<file path="config.mk">
export PLATFORM = asap7
export DESIGN_NAME = store_narrow_unit
export DESIGN_NICKNAME = d
export VERILOG_FILES = /design/src/rtl/store_narrow_unit.sv
export SDC_FILE = /design/constraint.sdc
export NUM_CORES = 1
export LEC_CHECK = 0
export BUFFER_PORTS_ARGS = -buffer_cell BUFx2_ASAP7_75t_R
export CAP_MARGIN = 5
export CORE_MARGIN = 1
export CORE_UTILIZATION = 45
export CORNER = WC
export DETAILED_ROUTE_END_ITERATION = 10
export PLACE_DENSITY = 0.69
export SYNTH_ARGS = -nofsm -noshare
export SYNTH_HDL_FRONTEND = slang
export SYNTH_SLANG_ARGS = --single-unit
</file>
<file path="constraint.sdc">
# times in ps, capacitances in fF
create_clock -name clk -period 830 [get_ports clk]
set_input_delay 207.5 -clock clk [delete_from_list [all_inputs] [get_ports clk]]
set_output_delay 207.5 -clock clk [all_outputs]
set_load 1 [all_outputs]
</file>
<file path="src/rtl/store_narrow_unit.sv">
// Sub-word store engine: narrows a register value to byte/half/word and
// writes it to word-organised memory, using read-modify-write for sub-words.
//
// Ports:
//   clk, rst           clock, synchronous active-high reset
//   start, size,       request pulse (taken only when idle), store size
//   addr, wdata        (00 byte, 01 half, 10 word, 11 illegal), byte address
//                      and register value
//   busy, done, err    not-idle flag, completion pulse, reject pulse
//   trunc_ovf          value does not survive narrow-then-sign-extend
//   mem_addr           word address of the store
//   mem_re, mem_rdata  read request (held until mem_ready), read data
//   mem_we, mem_wdata  write request (held until mem_ready), merged word
//   mem_ready          memory acknowledge, zero or more cycles after request
module store_narrow_unit (
  input  logic        clk,
  input  logic        rst,
  input  logic        start,
  input  logic [1:0]  size,
  input  logic [31:0] addr,
  input  logic [31:0] wdata,
  output logic        busy,
  output logic        done,
  output logic        err,
  output logic        trunc_ovf,
  output logic [31:0] mem_addr,
  output logic        mem_re,
  input  logic [31:0] mem_rdata,
  output logic        mem_we,
  output logic [31:0] mem_wdata,
  input  logic        mem_ready
);

  localparam logic [1:0] SZ_B = 2'b00;
  localparam logic [1:0] SZ_H = 2'b01;
  localparam logic [1:0] SZ_W = 2'b10;

  typedef enum logic [1:0] {
    IDLE  = 2'd0,
    READ  = 2'd1,
    WRITE = 2'd2,
    FIN   = 2'd3
  } state_t;

  state_t      state_q;
  state_t      state_d;
  logic [1:0]  size_q;
  logic [31:0] addr_q;
  logic [31:0] wdata_q;
  logic [31:0] old_q;
  logic        err_q;
  logic        ovf_q;

  logic        accept;
  logic        bad;
  logic        ovf_in;
  logic [31:0] merged;

  assign accept = (state_q == IDLE) && start;

  // Reject illegal size and any access that straddles its natural lane.
  always_comb begin
    bad = 1'b0;
    unique case (size)
      SZ_B:    bad = 1'b0;
      SZ_H:    bad = addr[0];
      SZ_W:    bad = |addr[1:0];
      default: bad = 1'b1;
    endcase
  end

  // A value survives the round trip only if every bit above the
  // sub-word sign bit replicates that sign bit.
  always_comb begin
    ovf_in = 1'b0;
    unique case (size)
      SZ_B: ovf_in = !((&wdata[31:7]) || !(|wdata[31:7]));
      SZ_H: ovf_in = !((&wdata[31:15]) || !(|wdata[31:15]));
      default: ovf_in = 1'b0;
    endcase
  end

  always_comb begin
    state_d = state_q;
    unique case (state_q)
      IDLE: begin
        if (start && !bad) begin
          state_d = (size == SZ_W) ? WRITE : READ;
        end
      end
      READ: begin
        if (mem_ready) begin
          state_d = WRITE;
        end
      end
      WRITE: begin
        if (mem_ready) begin
          state_d = FIN;
        end
      end
      FIN: state_d = IDLE;
      default: state_d = IDLE;
    endcase
  end

  always_ff @(posedge clk) begin
    if (rst) begin
      state_q <= IDLE;
      size_q  <= SZ_B;
      addr_q  <= '0;
      wdata_q <= '0;
      old_q   <= '0;
      err_q   <= 1'b0;
      ovf_q   <= 1'b0;
    end else begin
      state_q <= state_d;
      err_q   <= accept && bad;
      if (accept) begin
        size_q  <= size;
        addr_q  <= addr;
        wdata_q <= wdata;
        ovf_q   <= ovf_in;
      end
      if ((state_q == READ) && mem_ready) begin
        old_q <= mem_rdata;
      end
    end
  end

  // Little-endian lane replacement; only registered operands feed it, so
  // the write word is stable for the whole request.
  always_comb begin
    merged = old_q;
    unique case (size_q)
      SZ_B: begin
        unique case (addr_q[1:0])
          2'd0: merged[7:0]   = wdata_q[7:0];
          2'd1: merged[15:8]  = wdata_q[7:0];
          2'd2: merged[23:16] = wdata_q[7:0];
          2'd3: merged[31:24] = wdata_q[7:0];
          default: merged = old_q;
        endcase
      end
      SZ_H: begin
        if (addr_q[1]) begin
          merged[31:16] = wdata_q[15:0];
        end else begin
          merged[15:0] = wdata_q[15:0];
        end
      end
      SZ_W: merged = wdata_q;
      default: merged = old_q;
    endcase
  end

  assign busy      = (state_q != IDLE);
  assign done      = (state_q == FIN);
  assign mem_re    = (state_q == READ);
  assign mem_we    = (state_q == WRITE);
  assign err       = err_q;
  assign trunc_ovf = ovf_q;
  assign mem_addr  = {addr_q[31:2], 2'b00};
  assign mem_wdata = merged;

endmodule

</file>
==> results of run 1 <==
[sequential cells by signal, indices dropped and copies added (netlist names)]
name	count
addr_q	32
state_q	2
trunc_ovf	1
size_q	2
old_q	32
wdata_q	32
err	1
[cells in the final DEF (no fill, tap or decap), types with 13 or more instances in the layout]
cell | synthesis | final
OAI21x1 | 14 | 14
AND2x2 | 14 | 14
OA211x2 | 99 | 99
OR3x1 | 13 | 13
DFFHQNx1 | 102 | 102
INVx1 | 50 | 49
NAND2x1 | 70 | 70
OA222x2 | 16 | 16
OR2x2 | 32 | 32
BUFx2 | 125 | 171
[through the flow]
stage / hold WS, ps / instance area, µm² / setup slack (ps) / util, %
2_1_floorplan: 107 / 82.1 / 313 / -
3_3_place_gp: 113 / 82.5 / 189 / 46.4
3_5_place_dp: 114 / 82.5 / 181 / 46.4
4_1_cts: 114 / 85.1 / 64.7 / 47.8
5_1_grt: 116 / 85.1 / 39.6 / 47.8
6_report: 112 / 85.1 / 64.8 / 47.8
[worst max-delay path, cell delays in order, from the launching register on]
cell and delay (ps):
DFFHQNx1 146, INVx2 42, NAND2x1 98, AND2x2 73
OA222x2 57, INVx1 13, BUFx2 29
[routing by layer]
metal	vias up	wire length, µm	share of wire, %
M5	0	137	8.1
M1	2130	-	-
M4	113	169	10
M2	2883	660	39
M6	0	0	0
M3	362	729	43
M7	-	0	0
[power by group through the flow]
| stage | sequential, µW | combinational [µW] | clock [µW] |
|---|---|---|---|
| finish | 144 | 86.9 | 76.8 |
| global route | 145 | 92.1 | 80.9 |
| CTS | 144 | 87.4 | 77.6 |
| detailed placement | 149 | 87.0 | 0 |
| global placement | 149 | 86.4 | 0 |
| floorplan | 145 | 86.9 | 0 |
[final timing paths]
kind / startpoint / end / cells after the start
max: size_q[1] / mem_wdata[13] / 6
min: trunc_ovf / trunc_ovf / 2
max reg2reg: state_q[0] / wdata_q[5] / 4
min reg2reg: trunc_ovf / trunc_ovf / 2
[cell families (layout without fill, tap and decap cells)]
| family | after synthesis | in the layout | share of synthesized area [%] |
|---|---|---|---|
| compound gates | 169 | 169 | 25.2 |
| buf+inv | 222 | 241 | 21.4 |
| flops | 102 | 102 | 36.2 |
| other cells | 1 | 2 | 0.0533 |
| simple gates | 155 | 155 | 17.1 |
[final cells by class]
| class | instances | area, µm² |
|---|---|---|
| fillers | 923 | 92.8 |
| multi-input cells | 324 | 34.7 |
| flip-flops and latches | 102 | 29.7 |
| repair buffers | 173 | 12.7 |
| well taps | 98 | 2.86 |
| inverters | 53 | 2.39 |
| clock buffers | 11 | 1.79 |
| clock inverters | 4 | 0.787 |
| tie cells | 2 | 0.0875 |
==> report_table.html, run 1 <==
<table>
<tr><th>Metric</th><th>Value</th></tr>
<tr><th colspan="2">Outcome</th></tr>
<tr><td>Outcome</td><td>finished, final reports clean</td></tr>
<tr><th colspan="2">Yosys</th></tr>
<tr><td>Yosys warning total</td><td>1</td></tr>
<tr><td>Largest cells by area after synthesis</td><td>DFFHQNx1 (36%), OA211x2 (14%), BUFx2 (11%)</td></tr>
<tr><td>Post-synthesis instance area</td><td>82.1 µm²</td></tr>
<tr><td>Most instantiated cells after synthesis</td><td>BUFx2 (125), DFFHQNx1 (102), OA211x2 (99)</td></tr>
<tr><td>Area leader, netlist</td><td>DFFHQNx1</td></tr>
<tr><td>Average instance area after synthesis</td><td>0.127 µm²</td></tr>
<tr><td>Dominant register cell in the synthesized netlist</td><td>DFFHQNx1</td></tr>
<tr><td>Synthesis-stage register bit count</td><td>102</td></tr>
<tr><td>Most numerous cell in the Yosys netlist</td><td>BUFx2</td></tr>
<tr><td>Post-Synthesis Cells</td><td>649</td></tr>
<tr><td>Cell variety after synth</td><td>28</td></tr>
<tr><td>Ys async rst share</td><td>0%</td></tr>
<tr><td>Area share of the leading cell type in the synthesized netlist</td><td>36.2%</td></tr>
<tr><td>Fraction of the yosys area taken by sequential cells</td><td>36.2%</td></tr>
<tr><th colspan="2">Setup path</th></tr>
<tr><td>Critical Path End Type</td><td>primary output</td></tr>
<tr><td>Maximum fanout along the worst path</td><td>16</td></tr>
<tr><td>Req. time, crit path</td><td>623 ps</td></tr>
<tr><td>Crit path kind</td><td>reg2out</td></tr>
<tr><td>Reg2Reg Setup Slack</td><td>321 ps</td></tr>
<tr><td>Startpoint type of the worst setup path</td><td>flip-flop</td></tr>
<tr><td>Data arrival time of the critical path</td><td>558 ps</td></tr>
<tr><th colspan="2">Place</th></tr>
<tr><td>Number of placed instances, taps included</td><td>752</td></tr>
<tr><td>Final HPWL DP</td><td>1.29 mm</td></tr>
<tr><td>IO Port Bufs</td><td>169</td></tr>
<tr><td>Routability-driven placement congestion ratio</td><td>0.552</td></tr>
<tr><th colspan="2">Clock tree</th></tr>
<tr><td>CTS root buffer</td><td>BUFx4</td></tr>
<tr><td>Total of cells resized after clock tree synthesis</td><td>0</td></tr>
<tr><td>Clock buffer count from CTS</td><td>9</td></tr>
<tr><td>Number of setup buffers added after CTS</td><td>0</td></tr>
<tr><td>Clock sink count</td><td>102</td></tr>
<tr><td>Clk slew on worst S/H paths</td><td>44 ps</td></tr>
<tr><td>Number of hold buffers added after cts</td><td>0</td></tr>
<tr><td>CTS tree</td><td>done</td></tr>
<tr><td>Max H-tree Level</td><td>3</td></tr>
<tr><td>Skew-Pair Late Insertion Delay</td><td>98 ps</td></tr>
<tr><td>Max Buffers Root-to-Sink</td><td>2</td></tr>
<tr><th colspan="2">Job</th></tr>
<tr><td>Max-cap check violation count</td><td>0</td></tr>
<tr><th colspan="2">Power</th></tr>
<tr><td>Seq pwr share</td><td>46.9%</td></tr>
<tr><td>Largest voltage drop on the vdd net</td><td>1.43 mV</td></tr>
<tr><td>Power density normalized to cell area</td><td>3620 nW/µm²</td></tr>
<tr><td>Net switching power</td><td>90.8 µW</td></tr>
<tr><td>Post-route total power</td><td>308 µW</td></tr>
<tr><td>Logic gate share of total power</td><td>28.2%</td></tr>
<tr><td>Switch share</td><td>29.5%</td></tr>
<tr><td>Portion of total power attributed to the clock network</td><td>24.9%</td></tr>
<tr><td>Int Power</td><td>216 µW</td></tr>
<tr><td>Cell leakage power</td><td>1.04 µW</td></tr>
<tr><th colspan="2">Finish</th></tr>
<tr><td>Area growth, synth to finish</td><td>3.66%</td></tr>
<tr><td>Proportion of layout cells with a drive suffix above 1</td><td>55.9%</td></tr>
<tr><td>Post-route insts no fill</td><td>767</td></tr>
<tr><td>Number of antenna cells inserted</td><td>0</td></tr>
<tr><td># nets final</td><td>767</td></tr>
<tr><th colspan="2">Floorplan</th></tr>
<tr><td>Y dimension of the die</td><td>15.5 µm</td></tr>
<tr><td>Number of top-level pins</td><td>172</td></tr>
<tr><td>Starting Density</td><td>46.2%</td></tr>
<tr><td>DIE WIDTH</td><td>15.5 µm</td></tr>
<tr><td>Area of the core region</td><td>178 µm²</td></tr>
<tr><td>Row count</td><td>49</td></tr>
<tr><td>Full die area</td><td>240 µm²</td></tr>
<tr><th colspan="2">Detailed routing</th></tr>
<tr><td>Antenna viol nets, final</td><td>0</td></tr>
<tr><td>Remaining DRCs</td><td>0</td></tr>
<tr><td>First-pass iteration count of the detailed router</td><td>4</td></tr>
<tr><td>Total routed wirelength</td><td>1.70 mm</td></tr>
<tr><td>Initial detailed-routing violation count</td><td>168</td></tr>
<tr><td>Vias</td><td>5488</td></tr>
<tr><td>Ratio of routed vias to standard cells</td><td>7.16</td></tr>
<tr><td>Average wire length per cell after detail routing</td><td>2.21 µm</td></tr>
<tr><th colspan="2">Global route</th></tr>
<tr><td>M3 track demand over resource in global routing</td><td>15.0%</td></tr>
<tr><td>Global router's overall resource usage</td><td>8.51%</td></tr>
<tr><td>Vias in the first global route</td><td>5155</td></tr>
<tr><td>M2 layer usage reported by global route</td><td>19.1%</td></tr>
<tr><td>Wire length of the first global-routing pass</td><td>2.62 mm</td></tr>
<tr><td>Maximum number of pins on one net before global-route repair</td><td>78</td></tr>
<tr><td>Busiest layer in global routing</td><td>M2</td></tr>
<tr><td>GRT Residual Overflow</td><td>0</td></tr>
<tr><td>M4 Track Usage GR</td><td>3.41%</td></tr>
<tr><th colspan="2">STA</th></tr>
<tr><td>Setup TNS</td><td>0 ps</td></tr>
<tr><td>RSZ-0062 raised after global routing</td><td>no</td></tr>
<tr><td>Slew Limit Headroom</td><td>24.8%</td></tr>
<tr><td>Final critical path time including I/O delays and setup</td><td>765 ps</td></tr>
<tr><td>Final hold violations</td><td>0</td></tr>
<tr><td># setup viols final</td><td>0</td></tr>
<tr><td>Fraction of the cycle the final worst path needs</td><td>92.2%</td></tr>
<tr><td>Pin slew with the least headroom to its limit</td><td>241 ps</td></tr>
<tr><td>Final worst clock skew</td><td>7.57 ps</td></tr>
<tr><td>Max Clock Freq</td><td>1.31 GHz</td></tr>
<tr><td>Final max-slew violation count</td><td>0</td></tr>
<tr><th colspan="2">Min path</th></tr>
<tr><td>Type of the tightest min-delay check</td><td>reg2reg</td></tr>
</table>
No activity file was read; power rests on OpenSTA's default activity.
==> inputs of run 2 (changes only) <==
Settings changed: BUFFER_PORTS_ARGS -buffer_cell BUFx2_ASAP7_75t_R to not set, DONT_BUFFER_PORTS set to 1, PLACE_DENSITY 0.69 to 0.6.
Clock period 830 ps to 960 ps, I/O delays scaled along.
==> run 2 against run 1 <==
Against the previous run: setup slack better by 120 ps; non-clock buffer count is 169 lower; sequential power is 13% lower; register-to-register slack better by 100 ps; critical path depth is 1 lower; global-route usage is 0.15 points lower.
==> report_table.html, run 2 (synthesized netlist as in run 1, its figures left out) <==
<table>
<tr><th>Metric</th><th>Value</th></tr>
<tr><th colspan="2">Outcome</th></tr>
<tr><td>Outcome</td><td>finished, final reports clean</td></tr>
<tr><th colspan="2">STA</th></tr>
<tr><td># setup viols final</td><td>0 (unchanged)</td></tr>
<tr><td>RSZ-0062 raised after global routing</td><td>no</td></tr>
<tr><td>Setup TNS</td><td>0 ps (unchanged)</td></tr>
<tr><td>Fraction of the cycle the final worst path needs</td><td>81.0%</td></tr>
<tr><td>Final worst clock skew</td><td>7.62 ps (+0.0443 ps)</td></tr>
<tr><td>Final critical path time including I/O delays and setup</td><td>778 ps</td></tr>
<tr><td>Max Clock Freq</td><td>1.29 GHz</td></tr>
<tr><td>Final hold violations</td><td>0 (unchanged)</td></tr>
<tr><td>Slew Limit Headroom</td><td>32.4% (+7.6 points)</td></tr>
<tr><td>Final max-slew violation count</td><td>0 (unchanged)</td></tr>
<tr><td>Pin slew with the least headroom to its limit</td><td>216 ps (-24.4 ps)</td></tr>
<tr><td>Worst setup margin</td><td>182 ps (+117 ps)</td></tr>
<tr><th colspan="2">Floorplan</th></tr>
<tr><td>Full die area</td><td>240 µm² (unchanged)</td></tr>
<tr><td>DIE WIDTH</td><td>15.5 µm (unchanged)</td></tr>
<tr><td>Row count</td><td>49 (unchanged)</td></tr>
<tr><td>Y dimension of the die</td><td>15.5 µm (unchanged)</td></tr>
<tr><td>Starting Density</td><td>46.2% (unchanged)</td></tr>
<tr><td>Number of top-level pins</td><td>172 (unchanged)</td></tr>
<tr><td>Area of the core region</td><td>178 µm² (unchanged)</td></tr>
<tr><th colspan="2">Detailed routing</th></tr>
<tr><td>Total routed wirelength</td><td>1.67 mm (-1.8%)</td></tr>
<tr><td>Average wire length per cell after detail routing</td><td>2.78 µm (+26%)</td></tr>
<tr><td>First-pass iteration count of the detailed router</td><td>4 (unchanged)</td></tr>
<tr><td>Vias</td><td>4712 (-14%)</td></tr>
<tr><td>Remaining DRCs</td><td>0 (unchanged)</td></tr>
<tr><td>Detailed-routing wirelength on M2</td><td>603 µm (-8.6%)</td></tr>
<tr><td>Ratio of routed vias to standard cells</td><td>7.87 (+9.9%)</td></tr>
<tr><td>Antenna viol nets, final</td><td>0 (unchanged)</td></tr>
<tr><td>Topmost layer with routed signal wires</td><td>M5</td></tr>
<tr><td>M3 layer wire length in the routed design</td><td>705 µm (-3.3%)</td></tr>
<tr><td>Total length of routed M4 wires</td><td>213 µm (+26%)</td></tr>
<tr><td>Initial detailed-routing violation count</td><td>114 (-32%)</td></tr>
<tr><th colspan="2">Clock tree</th></tr>
<tr><td>Number of setup buffers added after CTS</td><td>0 (unchanged)</td></tr>
<tr><td>Max Buffers Root-to-Sink</td><td>2 (unchanged)</td></tr>
<tr><td>Number of hold buffers added after cts</td><td>0 (unchanged)</td></tr>
<tr><td>CTS tree</td><td>done</td></tr>
<tr><td>Total of cells resized after clock tree synthesis</td><td>0 (unchanged)</td></tr>
<tr><td>CTS root buffer</td><td>BUFx4</td></tr>
<tr><td>Skew-Pair Late Insertion Delay</td><td>97 ps (about the same)</td></tr>
<tr><td>Clk slew on worst S/H paths</td><td>46 ps (+2 ps)</td></tr>
<tr><td>Clock buffer count from CTS</td><td>9 (unchanged)</td></tr>
<tr><td>Clock sink count</td><td>102 (unchanged)</td></tr>
<tr><td>Max H-tree Level</td><td>3 (unchanged)</td></tr>
<tr><th colspan="2">Finish</th></tr>
<tr><td>Number of inserted filler cells in the final layout</td><td>845 (-8.5%)</td></tr>
<tr><td>Registers with the most flip-flops</td><td>addr_q: 32 flops, old_q: 32 flops, wdata_q: 32 flops</td></tr>
<tr><td>Leading cell types in the layout, fill and taps excluded</td><td>DFFHQNx1 (102), OA211x2 (99), NAND2x1 (70)</td></tr>
<tr><td>Multi-input combinational cell area</td><td>34.7 µm² (unchanged)</td></tr>
<tr><td>Area growth, synth to finish</td><td>-12.4%</td></tr>
<tr><td>Proportion of layout cells with a drive suffix above 1</td><td>41.1% (-15 points)</td></tr>
<tr><td>Number of antenna cells inserted</td><td>0 (unchanged)</td></tr>
<tr><td>Total area of sequential cells</td><td>29.7 µm² (unchanged)</td></tr>
<tr><td>Most common cell after layout, fill and taps aside</td><td>DFFHQNx1</td></tr>
<tr><td># nets final</td><td>598 (-22%)</td></tr>
<tr><th colspan="2">Setup path</th></tr>
<tr><td>Crit path kind</td><td>reg2out</td></tr>
<tr><td>Data arrival time of the critical path</td><td>538 ps (-20 ps)</td></tr>
<tr><td>Req. time, crit path</td><td>720 ps (+97 ps)</td></tr>
<tr><td>Critical Path End Type</td><td>primary output</td></tr>
<tr><td>Maximum fanout along the worst path</td><td>16 (unchanged)</td></tr>
<tr><td>Reg2Reg Setup Slack</td><td>424 ps (+102 ps)</td></tr>
<tr><td>Startpoint type of the worst setup path</td><td>flip-flop</td></tr>
<tr><th colspan="2">Job</th></tr>
<tr><td>Max-cap check violation count</td><td>0 (unchanged)</td></tr>
<tr><th colspan="2">Power</th></tr>
<tr><td>Int Power</td><td>166 µW (-23%)</td></tr>
<tr><td>Portion of total power attributed to the clock network</td><td>23.2% (-1.7 points)</td></tr>
<tr><td>Cell leakage power</td><td>0.823 µW (-21%)</td></tr>
<tr><td>Net switching power</td><td>72.0 µW (-21%)</td></tr>
<tr><td>Switch share</td><td>30.1% (+0.66 points)</td></tr>
<tr><td>Power density normalized to cell area</td><td>3320 nW/µm² (-8.2%)</td></tr>
<tr><td>Logic gate share of total power</td><td>24.4% (-3.8 points)</td></tr>
<tr><td>Seq pwr share</td><td>52.3% (+5.4 points)</td></tr>
<tr><td>Largest voltage drop on the vdd net</td><td>0.889 mV (-38%)</td></tr>
<tr><th colspan="2">Place</th></tr>
<tr><td>Final HPWL DP</td><td>1.26 mm (-2.7%)</td></tr>
<tr><td>Routability-driven placement congestion ratio</td><td>0.573 (+4.0%)</td></tr>
<tr><td>Pre-CTS WS</td><td>298 ps (+117 ps)</td></tr>
<tr><td>IO Port Bufs</td><td>0 (-100%)</td></tr>
<tr><th colspan="2">Global route</th></tr>
<tr><td>Vias in the first global route</td><td>4407 (-15%)</td></tr>
<tr><td>Wire length of the first global-routing pass</td><td>2.51 mm (-4.3%)</td></tr>
<tr><td>Global router's overall resource usage</td><td>8.36% (-0.15 points)</td></tr>
<tr><td>Maximum number of pins on one net before global-route repair</td><td>67 (-14%)</td></tr>
<tr><td>GRT Residual Overflow</td><td>0 (unchanged)</td></tr>
<tr><th colspan="2">Min path</th></tr>
<tr><td>Type of the tightest min-delay check</td><td>reg2reg</td></tr>
</table>
## run 2: cell types whose count changed in the layout (fill, tap and decap cells not counted), moves of 2 or more
cell	change
CKINVDCx5p33	-2
BUFx4f	+3
BUFx2	-169
BUFx24	-2
## run 2: worst paths after layout
kind | from | end | cells past startpoint
min | trunc_ovf | trunc_ovf | 2
min reg2reg | trunc_ovf | trunc_ovf | 2
max | size_q[1] | mem_wdata[15] | 5
max reg2reg | state_q[1] | addr_q[1] | 4
## run 2: power by group through the flow
| stage | Sequential [µW] | Clock [µW] | Combinational, µW |
|---|---|---|---|
| finish | 125 | 55.6 | 58.4 |
| global route | 126 | 59.5 | 62.3 |
| CTS | 125 | 56.9 | 59.0 |
| detailed placement | 129 | 0 | 58.6 |
| global placement | 129 | 0 | 58.0 |
| floorplan | 125 | 0 | 75.3 |
## run 2: cell type report
cell class	count	share of cell area, %
timing repair buffer	4	0.527
clock inverter	3	0.405
multi-input combinational	324	48.3
tap	98	3.97
clock buffer	13	2.05
tie	2	0.122
inverter	53	3.32
sequential	102	41.3
## run 2: stage by stage
stage	power (µW)	hold slack, ps	instance area (µm²)	cells	utilization [%]
3_5_place_dp	188	113	70.2	583	39.4
6_report	239	113	71.9	599	40.4
4_1_cts	241	113	71.9	599	40.4
2_1_floorplan	201	107	82.1	650	-
5_1_grt	248	112	71.9	599	40.4
3_3_place_gp	187	113	70.2	583	39.4
## run 2: worst max-delay path: stages, from the launching register on
cell	delay (ps)
DFFHQNx1	147
INVx2	44
NAND2x1	102
AND2x2	74
OA222x2	56
INVx1	17
## run 2: metal layers
layer  vias to the layer above  GRT usage, %
M3                         330          14.5
M2                        2478          17.6
M1                        1793             -
M5                           0          4.91
M6                           0             0
M7                           -             0
M4                         111          4.50
